## config.mk

```make
export PLATFORM = ihp-sg13g2
export DESIGN_NAME = seq_divider
export DESIGN_NICKNAME = d
export VERILOG_FILES = /design/src/rtl/seq_divider.sv
export SDC_FILE = /design/constraint.sdc
export NUM_CORES = 1
export LEC_CHECK = 0
export ABC_AREA = 0
export BUFFER_PORTS_ARGS = -buffer_cell sg13g2_buf_2
export CAP_MARGIN = 20
export CORE_ASPECT_RATIO = 1.2
export CORE_MARGIN = 20
export CORE_UTILIZATION = 45
export CTS_CLUSTER_SIZE = 8
export DETAILED_ROUTE_END_ITERATION = 6
export GPL_ROUTABILITY_DRIVEN = 0
export PLACE_DENSITY = 0.73
export SYNTH_ARGS = -nofsm -noshare
export SYNTH_HDL_FRONTEND = slang
export SYNTH_SLANG_ARGS = --single-unit
```

## constraint.sdc

```tcl
create_clock -name clk -period 3.3 [get_ports clk]
set_input_delay 0.33 -clock clk [delete_from_list [all_inputs] [get_ports clk]]
set_output_delay 0.33 -clock clk [all_outputs]
set_load 0.03 [all_outputs]
```

## src/rtl/seq_divider.sv

```systemverilog
// Sequential restoring divider: 2N-bit dividend / N-bit divisor, one quotient bit per clock.
// Start/busy/done handshake; a zero divisor completes without entering RUN and raises dbz.
module seq_divider #(
    parameter int N = 4
) (
    input  logic             clk,
    input  logic             rst,
    input  logic             start,
    input  logic [2*N-1:0]   dividend,
    input  logic [N-1:0]     divisor,
    output logic             busy,
    output logic             done,
    output logic [2*N-1:0]   quotient,
    output logic [N-1:0]     remainder,
    output logic             dbz
);

    localparam int CW = $clog2(2 * N);

    typedef enum logic {
        IDLE,
        RUN
    } state_t;

    state_t           state_q, state_d;
    logic [2*N-1:0]   dvd_q, dvd_d;
    logic [N-1:0]     dvs_q, dvs_d;
    logic [N:0]       rem_q, rem_d;
    logic [2*N-1:0]   acc_q, acc_d;
    logic [CW-1:0]    cnt_q, cnt_d;
    logic             zpend_q, zpend_d;
    logic             busy_q, busy_d;
    logic             done_q, done_d;
    logic [2*N-1:0]   quotient_q, quotient_d;
    logic [N-1:0]     remainder_q, remainder_d;
    logic             dbz_q, dbz_d;

    logic [N:0]       r_shift;
    logic [N:0]       r_sub;
    logic             q_bit;
    logic [N:0]       r_next;
    logic [2*N-1:0]   acc_next;

    // One restoring step: shift in the next dividend bit, subtract if it fits.
    always_comb begin
        r_shift  = {rem_q[N-1:0], dvd_q[2*N-1]};
        r_sub    = r_shift - {1'b0, dvs_q};
        q_bit    = (r_shift >= {1'b0, dvs_q});
        r_next   = q_bit ? r_sub : r_shift;
        acc_next = {acc_q[2*N-2:0], q_bit};
    end

    always_comb begin
        state_d     = state_q;
        dvd_d       = dvd_q;
        dvs_d       = dvs_q;
        rem_d       = rem_q;
        acc_d       = acc_q;
        cnt_d       = cnt_q;
        zpend_d     = 1'b0;
        busy_d      = busy_q;
        done_d      = 1'b0;
        quotient_d  = quotient_q;
        remainder_d = remainder_q;
        dbz_d       = dbz_q;

        case (state_q)
            IDLE: begin
                if (zpend_q) begin
                    // Zero divisor seen last edge: report a saturated result now.
                    done_d      = 1'b1;
                    dbz_d       = 1'b1;
                    quotient_d  = '1;
                    remainder_d = '0;
                end else if (start) begin
                    if (divisor != '0) begin
                        dvd_d   = dividend;
                        dvs_d   = divisor;
                        rem_d   = '0;
                        acc_d   = '0;
                        cnt_d   = '0;
                        busy_d  = 1'b1;
                        state_d = RUN;
                    end else begin
                        zpend_d = 1'b1;
                    end
                end
            end
            RUN: begin
                rem_d = r_next;
                dvd_d = {dvd_q[2*N-2:0], 1'b0};
                acc_d = acc_next;
                cnt_d = cnt_q + 1'b1;
                if (cnt_q == CW'(2 * N - 1)) begin
                    quotient_d  = acc_next;
                    remainder_d = r_next[N-1:0];
                    done_d      = 1'b1;
                    dbz_d       = 1'b0;
                    busy_d      = 1'b0;
                    state_d     = IDLE;
                end
            end
            default: state_d = IDLE;
        endcase
    end

    always_ff @(posedge clk) begin
        if (rst) begin
            state_q     <= IDLE;
            dvd_q       <= '0;
            dvs_q       <= '0;
            rem_q       <= '0;
            acc_q       <= '0;
            cnt_q       <= '0;
            zpend_q     <= 1'b0;
            busy_q      <= 1'b0;
            done_q      <= 1'b0;
            quotient_q  <= '0;
            remainder_q <= '0;
            dbz_q       <= 1'b0;
        end else begin
            state_q     <= state_d;
            dvd_q       <= dvd_d;
            dvs_q       <= dvs_d;
            rem_q       <= rem_d;
            acc_q       <= acc_d;
            cnt_q       <= cnt_d;
            zpend_q     <= zpend_d;
            busy_q      <= busy_d;
            done_q      <= done_d;
            quotient_q  <= quotient_d;
            remainder_q <= remainder_d;
            dbz_q       <= dbz_d;
        end
    end

    assign busy      = busy_q;
    assign done      = done_q;
    assign quotient  = quotient_q;
    assign remainder = remainder_q;
    assign dbz       = dbz_q;

endmodule

```

==> impl_metrics.env, run 1 <==
export IMPL_fin_skew_ns=0.008126
export IMPL_grt_usage=0.05559
export IMPL_clock_fmax_ghz=0.7896
export IMPL_r2r_worst_path_cells=6
export IMPL_p_per_area_nw_per_um2=214.7
export IMPL_ctsResizeCount=0
export IMPL_cts_tree="built"
export IMPL_ir_drop_mv=2.858
export IMPL_final_hold_violation_count=0
export IMPL_critPathArrivalTime_ns=1.37
export IMPL_drcViolationCount=0
export IMPL_drv_fanout=0
export IMPL_coreArea_um2=8916
export IMPL_whs_path_depth=3
export IMPL_cp_start_kind="register"
export IMPL_viasPerCell=5.616
export IMPL_drv_slew=0
export IMPL_die_y_um=145.5
export IMPL_tightest_slew_ns=0.2688
export IMPL_finalCritPeriodShare=0.3838
export IMPL_numCtsBuffers=9
export IMPL_ctsHoldBuffers=0
export IMPL_rsz0062_at_grt="no"
export IMPL_start_util=0.4683
export IMPL_hp_class="primary input to register"
export IMPL_wire_per_inst_um=20.84
export IMPL_nWellTaps=0
export IMPL_synthFlopType="dfrbpq_1"
export IMPL_p_leak_nw=264.0
export IMPL_die_w_um=127.9
export IMPL_clk_latency_ns=0.23
export IMPL_diodes=0
export IMPL_cp_required_ns=3.41
export IMPL_total_power_mw=1.045
export IMPL_setup_worst_path_end_class="register"
export IMPL_area_growth_pct=16.51
export IMPL_crit_fanout=8
export IMPL_vias=1943
export IMPL_ctsHtreeMaxLevel=3
export IMPL_period_needed_ns=1.267
export IMPL_yosysTopAreaCell="dfrbpq_1"
export IMPL_final_antenna_net_count=0
export IMPL_synth_area_um2=4175
export IMPL_cts_root_buf="buf_4"
export IMPL_yosysSeqAreaShare=0.5046
export IMPL_grt_pass1_vias=1941
export IMPL_clock_sinks=43
export IMPL_ys_top_cells_by_area="dfrbpq_1, nor2_1, a21oi_1"
export IMPL_fillCellCount=542
export IMPL_grt_max_degree=9
export IMPL_drive_above_1_share=0.1329
export IMPL_antenna_found_initial=0
export IMPL_crit_type="register to register"
export IMPL_synth_seq_cells=43
export IMPL_dieArea_um2=18620
export IMPL_io_buffers=29
export IMPL_top_level_ports=30
export IMPL_post_synth_top_count_cell="dfrbpq_1"
export IMPL_syn_avg_cell_area_um2=16.12
export IMPL_first_pass_iters=4
export IMPL_tns_ns=0
export IMPL_cts_max_path_buffers=2
export IMPL_synthDistinctLibCells=33
export IMPL_clkTransAtPathRegs_ns=0.05
export IMPL_yosysTopAreaCellShare=0.5046
export IMPL_rows=27
export IMPL_dp_hpwl_um=5501
export IMPL_cap_violations=0
export IMPL_setup_viol=0
export IMPL_drt_iter0_drc=40
export IMPL_gr_total_overflow=0
export IMPL_synth_cells=259
export IMPL_ys_warn_count=1
export IMPL_status="completed"
export IMPL_nets=358
export IMPL_routed_wl_um=7211
export IMPL_netlist_top_cells_count="dfrbpq_1, nor2_1, nand2_1, a21oi_1, o21ai_1"
export IMPL_postCtsSetupRepairBufs=0
export IMPL_grt_pass1_wl_um=11650
export IMPL_relSlewSlack=0.8928
[state kept, by name, summed over array words and instances (netlist names)]
| signal | flops |
|---|---|
| cnt_q | 3 |
| quotient | 8 |
| acc_q | 7 |
| dvs_q | 4 |
| remainder | 4 |
| busy | 1 |
| dbz | 1 |
| zpend_q | 1 |
| rem_q | 4 |
| dvd_q | 8 |
| state_q | 1 |
| done | 1 |
[where the power goes]
| group | internal (mW) | total, mW | switching [mW] |
|---|---|---|---|
| clock | 0.105 | 0.229 | 0.124 |
| combinational | 0.0333 | 0.0851 | 0.0519 |
| sequential | 0.722 | 0.731 | 0.00904 |
| total | 0.860 | 1.04 | 0.185 |
[path summary, 6_finish.rpt]
check | start | slack, ns | to
hold reg to reg | remainder[2]$_SDFFE_PP0P_ | 0.30 | remainder[2]$_SDFFE_PP0P_
setup reg to reg | dvd_q[7]$_SDFFE_PP0P_ | 2.03 | remainder[0]$_SDFFE_PP0P_
hold / removal | divisor[2] | 0.28 | dvs_q[2]$_SDFFE_PP0P_
setup / recovery | dvd_q[7]$_SDFFE_PP0P_ | 2.03 | remainder[0]$_SDFFE_PP0P_
[kinds of logic (layout without fill, tap and decap cells)]
| family | count (synthesis) | after routing | share of synthesized area |
|---|---|---|---|
| AND/OR/NAND/NOR | 120 | 120 | 0.2521 |
| AO/OA/AOI/OAI | 56 | 56 | 0.1360 |
| flip-flops | 43 | 43 | 0.5046 |
| buffers and inverters | 27 | 72 | 0.05520 |
| multiplexers | 9 | 9 | 0.03999 |
| XOR/XNOR | 3 | 3 | 0.01043 |
| other | 1 | 43 | 0.001739 |
[critical path, cell delays in order, from the launching register on]
cell      delay [ns]
dfrbpq_1        0.23
nand2b_2        0.15
a21oi_2         0.11
a221oi_1        0.23
buf_1           0.21
a21o_1          0.14
nand3_1         0.07
[layer usage]
| metal | track usage | wire length, µm |
|---|---|---|
| Metal5 | 0 | 2 |
| Metal4 | 0 | 130 |
| Metal3 | 0.08772 | 3128 |
| Metal2 | 0.1399 | 3949 |
[final cells by class]
| cell class | instances | area [µm²] | share of cell area |
|---|---|---|---|
| Clock buffer | 9 | 130.6 | 0.02686 |
| Clock inverter | 5 | 27.22 | 0.005595 |
| Inverter | 10 | 56.25 | 0.01156 |
| Multi-Input combinational cell | 188 | 1831 | 0.3764 |
| Sequential cell | 43 | 2107 | 0.4330 |
| Tie cell | 43 | 312.1 | 0.06416 |
| Timing Repair Buffer | 48 | 401.0 | 0.08243 |
[cell usage in the layout (no fill, tap or decap), drive strengths merged]
master,n
a21o,5
a21oi,22
a221oi,3
a22oi,8
and2,3
and3,2
and4,1
buf,57
dfrbpq,43
inv,15
mux2,9
nand2,23
nand2b,8
nand3,12
nand3b,4
nand4,8
nor2,33
nor2b,13
nor3,10
nor4,2
o21ai,18
or2,1
tiehi,43
xnor2,3
[metrics by stage]
step / utilization / hold WS (ns) / area, µm² / instances / setup WS (ns)
2_1_floorplan: - / 0.2729 / 4480 / 301 / 2.197
3_3_place_gp: 0.5279 / 0.2819 / 4707 / 332 / 1.969
3_5_place_dp: 0.5279 / 0.2874 / 4707 / 332 / 1.902
4_1_cts: 0.5456 / 0.2732 / 4864 / 346 / 2.039
5_1_grt: 0.5456 / 0.2572 / 4864 / 346 / 1.937
6_report: 0.5456 / 0.2763 / 4864 / 346 / 2.033
Power figures use the tool's default switching activity.
==> inputs of run 2 (changes only) <==
clock period = 1.24 ns   (was 3.3 ns; I/O delays follow)
==> impl_metrics.env, run 2 (synthesized netlist as in run 1, its figures left out) <==
export IMPL_status="completed"
export IMPL_setup_viol=0
export IMPL_switching_share=0.1739
export IMPL_routed_wl_um=7383
export IMPL_p_per_area_nw_per_um2=561.5
export IMPL_vias=1957
export IMPL_grt_busiest_layer="Metal2"
export IMPL_p_switching_mw=0.4846
export IMPL_wire_per_inst_um=20.80
export IMPL_cap_violations=0
export IMPL_cp_start_kind="register"
export IMPL_drive_above_1_share=0.1521
export IMPL_drcViolationCount=0
export IMPL_ctsResizeCount=0
export IMPL_rsz0062_at_grt="no"
export IMPL_place_inst=340
export IMPL_grt_use_metal3=0.08577
export IMPL_p_int_mw=2.303
export IMPL_period_needed_ns=1.093
export IMPL_drv_fanout=0
export IMPL_io_buffers=29
export IMPL_tightest_slew_ns=0.2550
export IMPL_use_metal4=0
export IMPL_p_seq_frac=0.696
export IMPL_grt_pass1_wl_um=11840
export IMPL_first_pass_iters=4
export IMPL_cts_root_buf="buf_4"
export IMPL_utilization=0.5568
export IMPL_grt_max_degree=9
export IMPL_setup_worst_path_end_class="register"
export IMPL_p_leak_nw=263.0
export IMPL_critPathArrivalTime_ns=1.20
export IMPL_drv_slew=0
export IMPL_coreArea_um2=8916
export IMPL_die_y_um=145.5
export IMPL_clock_fmax_ghz=0.9148
export IMPL_whs_ns=0.06453
export IMPL_crit_type="register to register"
export IMPL_finalCritPeriodShare=0.8816
export IMPL_crit_fanout=8
export IMPL_cts_tree="built"
export IMPL_final_antenna_net_count=0
export IMPL_clk_latency_ns=0.24
export IMPL_diodes=0
export IMPL_clock_sinks=43
export IMPL_grt_metal2_usage=0.1485
export IMPL_nets=367
export IMPL_cts_max_path_buffers=2
export IMPL_antenna_found_initial=0
export IMPL_clock_power_share=0.215
export IMPL_ctsHtreeMaxLevel=3
export IMPL_clkTransAtPathRegs_ns=0.04
export IMPL_tns_ns=0
export IMPL_relSlewSlack=0.8983
export IMPL_fillCellCount=521
export IMPL_nWellTaps=0
export IMPL_dieArea_um2=18620
export IMPL_fin_skew_ns=0.007301
export IMPL_cp_required_ns=1.35
export IMPL_rows=27
export IMPL_die_w_um=127.9
export IMPL_hp_class="primary input to register"
export IMPL_numCtsBuffers=9
export IMPL_final_cell_mix="dfrbpq_1, tiehi, buf_2"
export IMPL_area_growth_pct=18.90
export IMPL_grt_usage=0.05695
export IMPL_final_hold_violation_count=0
export IMPL_start_util=0.4683
export IMPL_gr_total_overflow=0
export IMPL_dp_hpwl_um=5668
export IMPL_viasPerCell=5.513
export IMPL_ir_drop_mv=6.468
export IMPL_grt_pass1_vias=2000
export IMPL_p_comb_frac=0.089
export IMPL_top_level_ports=30
export IMPL_fin_cells=355
export IMPL_drt_iter0_drc=77
export IMPL_total_power_mw=2.788
[run 2: cell count changes in the layout (fill, tap and decap cells not counted), sizes merged]
cell,before,now
buf,57,66
[run 2: layout make-up]
type | instances | area [µm²] | share of cell area
tie cells | 43 | 312.1 | 0.06287
clock inverters | 5 | 27.22 | 0.005482
flip-flops and latches | 43 | 2107 | 0.4243
inverters | 10 | 56.25 | 0.01133
repair buffers | 57 | 500.8 | 0.1009
multi-input cells | 188 | 1831 | 0.3688
clock buffers | 9 | 130.6 | 0.02632
[run 2: power groups by stage]
stage	clock network [mW]	registers (mW)	logic, mW
final	0.599	1.94	0.247
after global routing	0.678	1.94	0.275
after CTS	0.625	1.94	0.242
after detailed placement	0	1.97	0.240
after global placement	0	1.96	0.238
after floorplan	0	1.97	0.171
[run 2: worst paths after layout]
path	start	to	slack, ns	depth (start not counted)
setup reg to reg	dvs_q[2]$_SDFFE_PP0P_	remainder[0]$_SDFFE_PP0P_	0.15	7
setup / recovery	dvs_q[2]$_SDFFE_PP0P_	remainder[0]$_SDFFE_PP0P_	0.15	7
hold reg to reg	remainder[2]$_SDFFE_PP0P_	remainder[2]$_SDFFE_PP0P_	0.30	2
hold / removal	rst	acc_q[6]$_SDFFE_PP0P_	0.06	2
[run 2: metal layers]
layer | up-vias | wire length (µm)
Metal4 | 0 | 179
Metal3 | 39 | 3037
Metal2 | 847 | 4167
Metal5 | - | 0
Metal1 | 1071 | -
[run 2: repair_timing]
action / in CTS / in global routing
endpoints found under the hold margin: 0 / 0
hold buffers: 0 / 0
setup buffers: 0 / 1
setup endpoints to repair: 0 / 2
[run 2: worst max-delay path, stage by stage, from the launching register on]
cell,delay (ns)
dfrbpq_1,0.21
inv_1,0.10
nor2_1,0.10
a221oi_1,0.17
buf_2,0.14
buf_8,0.09
a21o_1,0.10
nand3_1,0.07
[run 2: stage by stage]
stage | setup WS (ns) | instance area, µm²
after floorplan | 0.2077 | 4480
after global placement | 0.1469 | 4797
after detailed placement | 0.1044 | 4797
after CTS | 0.08035 | 4955
after global routing | 0.06562 | 4964
final | 0.1469 | 4964
==> inputs of run 3 (changes only) <==
ABC_AREA = 1   (was 0)
PLACE_DENSITY = 0.74   (was 0.73)
==> impl_metrics.env, run 3 <==
export IMPL_synth_cells=211
export IMPL_relSlewSlack=0.8932
export IMPL_ctsHtreeMaxLevel=3
export IMPL_total_power_mw=2.804
export IMPL_cap_violations=0
export IMPL_grt_pass1_wl_um=9892
export IMPL_nWellTaps=0
export IMPL_whs_ns=0.07067
export IMPL_die_y_um=137.8
export IMPL_post_synth_top_count_cell="dfrbpq_1"
export IMPL_period_needed_ns=1.159
export IMPL_ys_top_cells_by_area="dfrbpq_1, a21oi_1, nand2_1"
export IMPL_slowest_delay_ns=0.21
export IMPL_setup_viol=0
export IMPL_crit_type="register to register"
export IMPL_cts_max_path_buffers=2
export IMPL_tightest_slew_ns=0.2679
export IMPL_tns_ns=0
export IMPL_top_level_ports=30
export IMPL_final_hold_violation_count=0
export IMPL_area_growth_pct=22.41
export IMPL_dp_worst_setup_slack_ns=0.06976
export IMPL_vias=1606
export IMPL_regToRegSetupSlack_ns=0.08
export IMPL_metal3WireLength_um=2416
export IMPL_synthFlopType="dfrbpq_1"
export IMPL_netlist_top_cells_count="dfrbpq_1, nand2_1, nor2_1, a21oi_1, o21ai_1"
export IMPL_timing_rr_start="dvs_q[0]$_SDFFE_PP0P_"
export IMPL_dp_hpwl_um=4830
export IMPL_antenna_found_initial=0
export IMPL_grt_pass1_vias=1629
export IMPL_io_buffers=29
export IMPL_clock_sinks=43
export IMPL_fin_cells=309
export IMPL_fin_skew_ns=0.005103
export IMPL_dieArea_um2=16740
export IMPL_drv_fanout=0
export IMPL_critPathArrivalTime_ns=1.26
export IMPL_wl_metal2_um=3761
export IMPL_synth_area_um2=3587
export IMPL_yosysTopAreaCell="dfrbpq_1"
export IMPL_ir_drop_mv=3.122
export IMPL_min_from="start"
export IMPL_finalCritPeriodShare=0.9344
export IMPL_final_cell_mix="tiehi, dfrbpq_1, buf_2"
export IMPL_status="completed"
export IMPL_p_per_area_nw_per_um2=638.5
export IMPL_p_leak_nw=218.0
export IMPL_place_area_um2=4182
export IMPL_routed_wl_um=6287
export IMPL_worst_path_most_repeated_cell="nand2_2"
export IMPL_cts_root_buf="buf_4"
export IMPL_reg2reg_to="remainder[2]$_SDFFE_PP0P_"
export IMPL_gr_total_overflow=0
export IMPL_wire_per_inst_um=20.35
export IMPL_grt_usage=0.05431
export IMPL_setup_worst_path_end_class="register"
export IMPL_diodes=0
export IMPL_yosysSeqAreaShare=0.5873
export IMPL_start_util=0.4679
export IMPL_coreArea_um2=7666
export IMPL_clk_latency_ns=0.23
export IMPL_synthDistinctLibCells=23
export IMPL_fin_ws_ns=0.08139
export IMPL_die_w_um=121.5
export IMPL_utilization=0.5728
export IMPL_final_antenna_net_count=0
export IMPL_whs_path_depth=3
export IMPL_synth_seq_cells=43
export IMPL_first_pass_iters=4
export IMPL_syn_avg_cell_area_um2=17.00
export IMPL_place_inst=290
export IMPL_nets=321
export IMPL_viasPerCell=5.197
export IMPL_hp_class="primary input to register"
export IMPL_cpMaxStageDelayCell="dfrbpq_2"
export IMPL_drv_slew=0
export IMPL_stdcell_area_um2=4391
export IMPL_cts_tree="built"
export IMPL_final_common_cell="tiehi"
export IMPL_whs_endpoint="zpend_q$_SDFF_PP0_"
export IMPL_cp_cell_sequence="inv_4, nor2_2, o21ai_1, nand2_1, nand2_2, nand2_2, nand2_2, nor2_2, nand2_1, o21ai_1, nor2_1, nor2_1"
export IMPL_rsz0062_at_grt="yes"
export IMPL_ys_warn_count=1
export IMPL_clock_fmax_ghz=0.8631
export IMPL_drt_iter0_drc=107
export IMPL_yosysTopAreaCellShare=0.5873
export IMPL_clkTransAtPathRegs_ns=0.05
export IMPL_drive_above_1_share=0.1845
export IMPL_grt_max_degree=9
export IMPL_cp_required_ns=1.34
export IMPL_drcViolationCount=0
export IMPL_cp_start_kind="register"
export IMPL_wl_metal4_um=108
export IMPL_crit_fanout=4
export IMPL_numCtsBuffers=9
export IMPL_rows=25
export IMPL_r2r_worst_path_cells=12
-- run 3: cell types whose count changed after synthesis, sizes merged, moves of 6 or more --
cell and change:
nand2 +8, buf -9, inv +10, nand2b -8, nand3 -9, nor3 -6, nand4 -8, a22oi +7
nor2b -9, mux2 -9
-- run 3: report_power, final --
part           switching, mW  internal, mW  total, mW
clock network          0.314         0.279      0.593
logic                  0.149        0.0847      0.234
registers             0.0291          1.95       1.98
-- run 3: area by class of cell --
type | instances | area (µm²)
Tie cell | 43 | 312.1
Clock buffer | 9 | 130.6
Clock inverter | 5 | 27.22
Sequential cell | 43 | 2114
Inverter | 20 | 121.6
Multi-Input combinational cell | 139 | 1266
Fill cell | 442 | 3275
Timing Repair Buffer | 50 | 419.1
-- run 3: worst max-delay path by stage --
stage | start | end | slack, ns | depth (start not counted)
floorplan | dvs_q[0]$_SDFFE_PP0P_ | remainder[1]$_SDFFE_PP0P_ | 0.24 | 12
global placement | divisor[3] | dvd_q[6]$_SDFFE_PP0P_ | 0.09 | 8
detailed placement | dvd_q[7]$_SDFFE_PP0P_ | remainder[2]$_SDFFE_PP0P_ | 0.07 | 10
CTS | dvs_q[0]$_SDFFE_PP0P_ | remainder[2]$_SDFFE_PP0P_ | 0.04 | 12
global route | dvs_q[0]$_SDFFE_PP0P_ | remainder[2]$_SDFFE_PP0P_ | -0.02 | 12
finish | dvs_q[0]$_SDFFE_PP0P_ | remainder[2]$_SDFFE_PP0P_ | 0.08 | 12
-- run 3: cells by family after synthesis --
logic type,after synthesis,synth area share
AO/OA/AOI/OAI,58,0.1572
XOR/XNOR,6,0.02428
buffers and inverters,28,0.05868
flip-flops,43,0.5873
other,1,0.002024
AND/OR/NAND/NOR,75,0.1705
-- run 3: repair_timing --
| item | CTS | global route |
|---|---|---|
| resized for setup | 0 | 6 |
| hold buffers | 0 | 0 |
| setup endpoints to repair | 0 | 6 |
| setup buffers | 0 | 5 |
-- run 3: routing by layer --
| metal | vias up | track usage | part of all wire |
|---|---|---|---|
| Metal5 | - | 0 | 0 |
| Metal4 | 0 | 0 | 0.017 |
| Metal3 | 28 | 0.08145 | 0.38 |
| Metal2 | 687 | 0.1416 | 0.60 |
| Metal1 | 891 | - | - |
-- run 3: critical path: cells and delay by family (launching register included) --
family	cells	cell delay [ns]
and+or+nand+nor	9	0.63
DFF	1	0.21
AOI/OAI and AO/OA	2	0.17
buffers and inverters	1	0.03
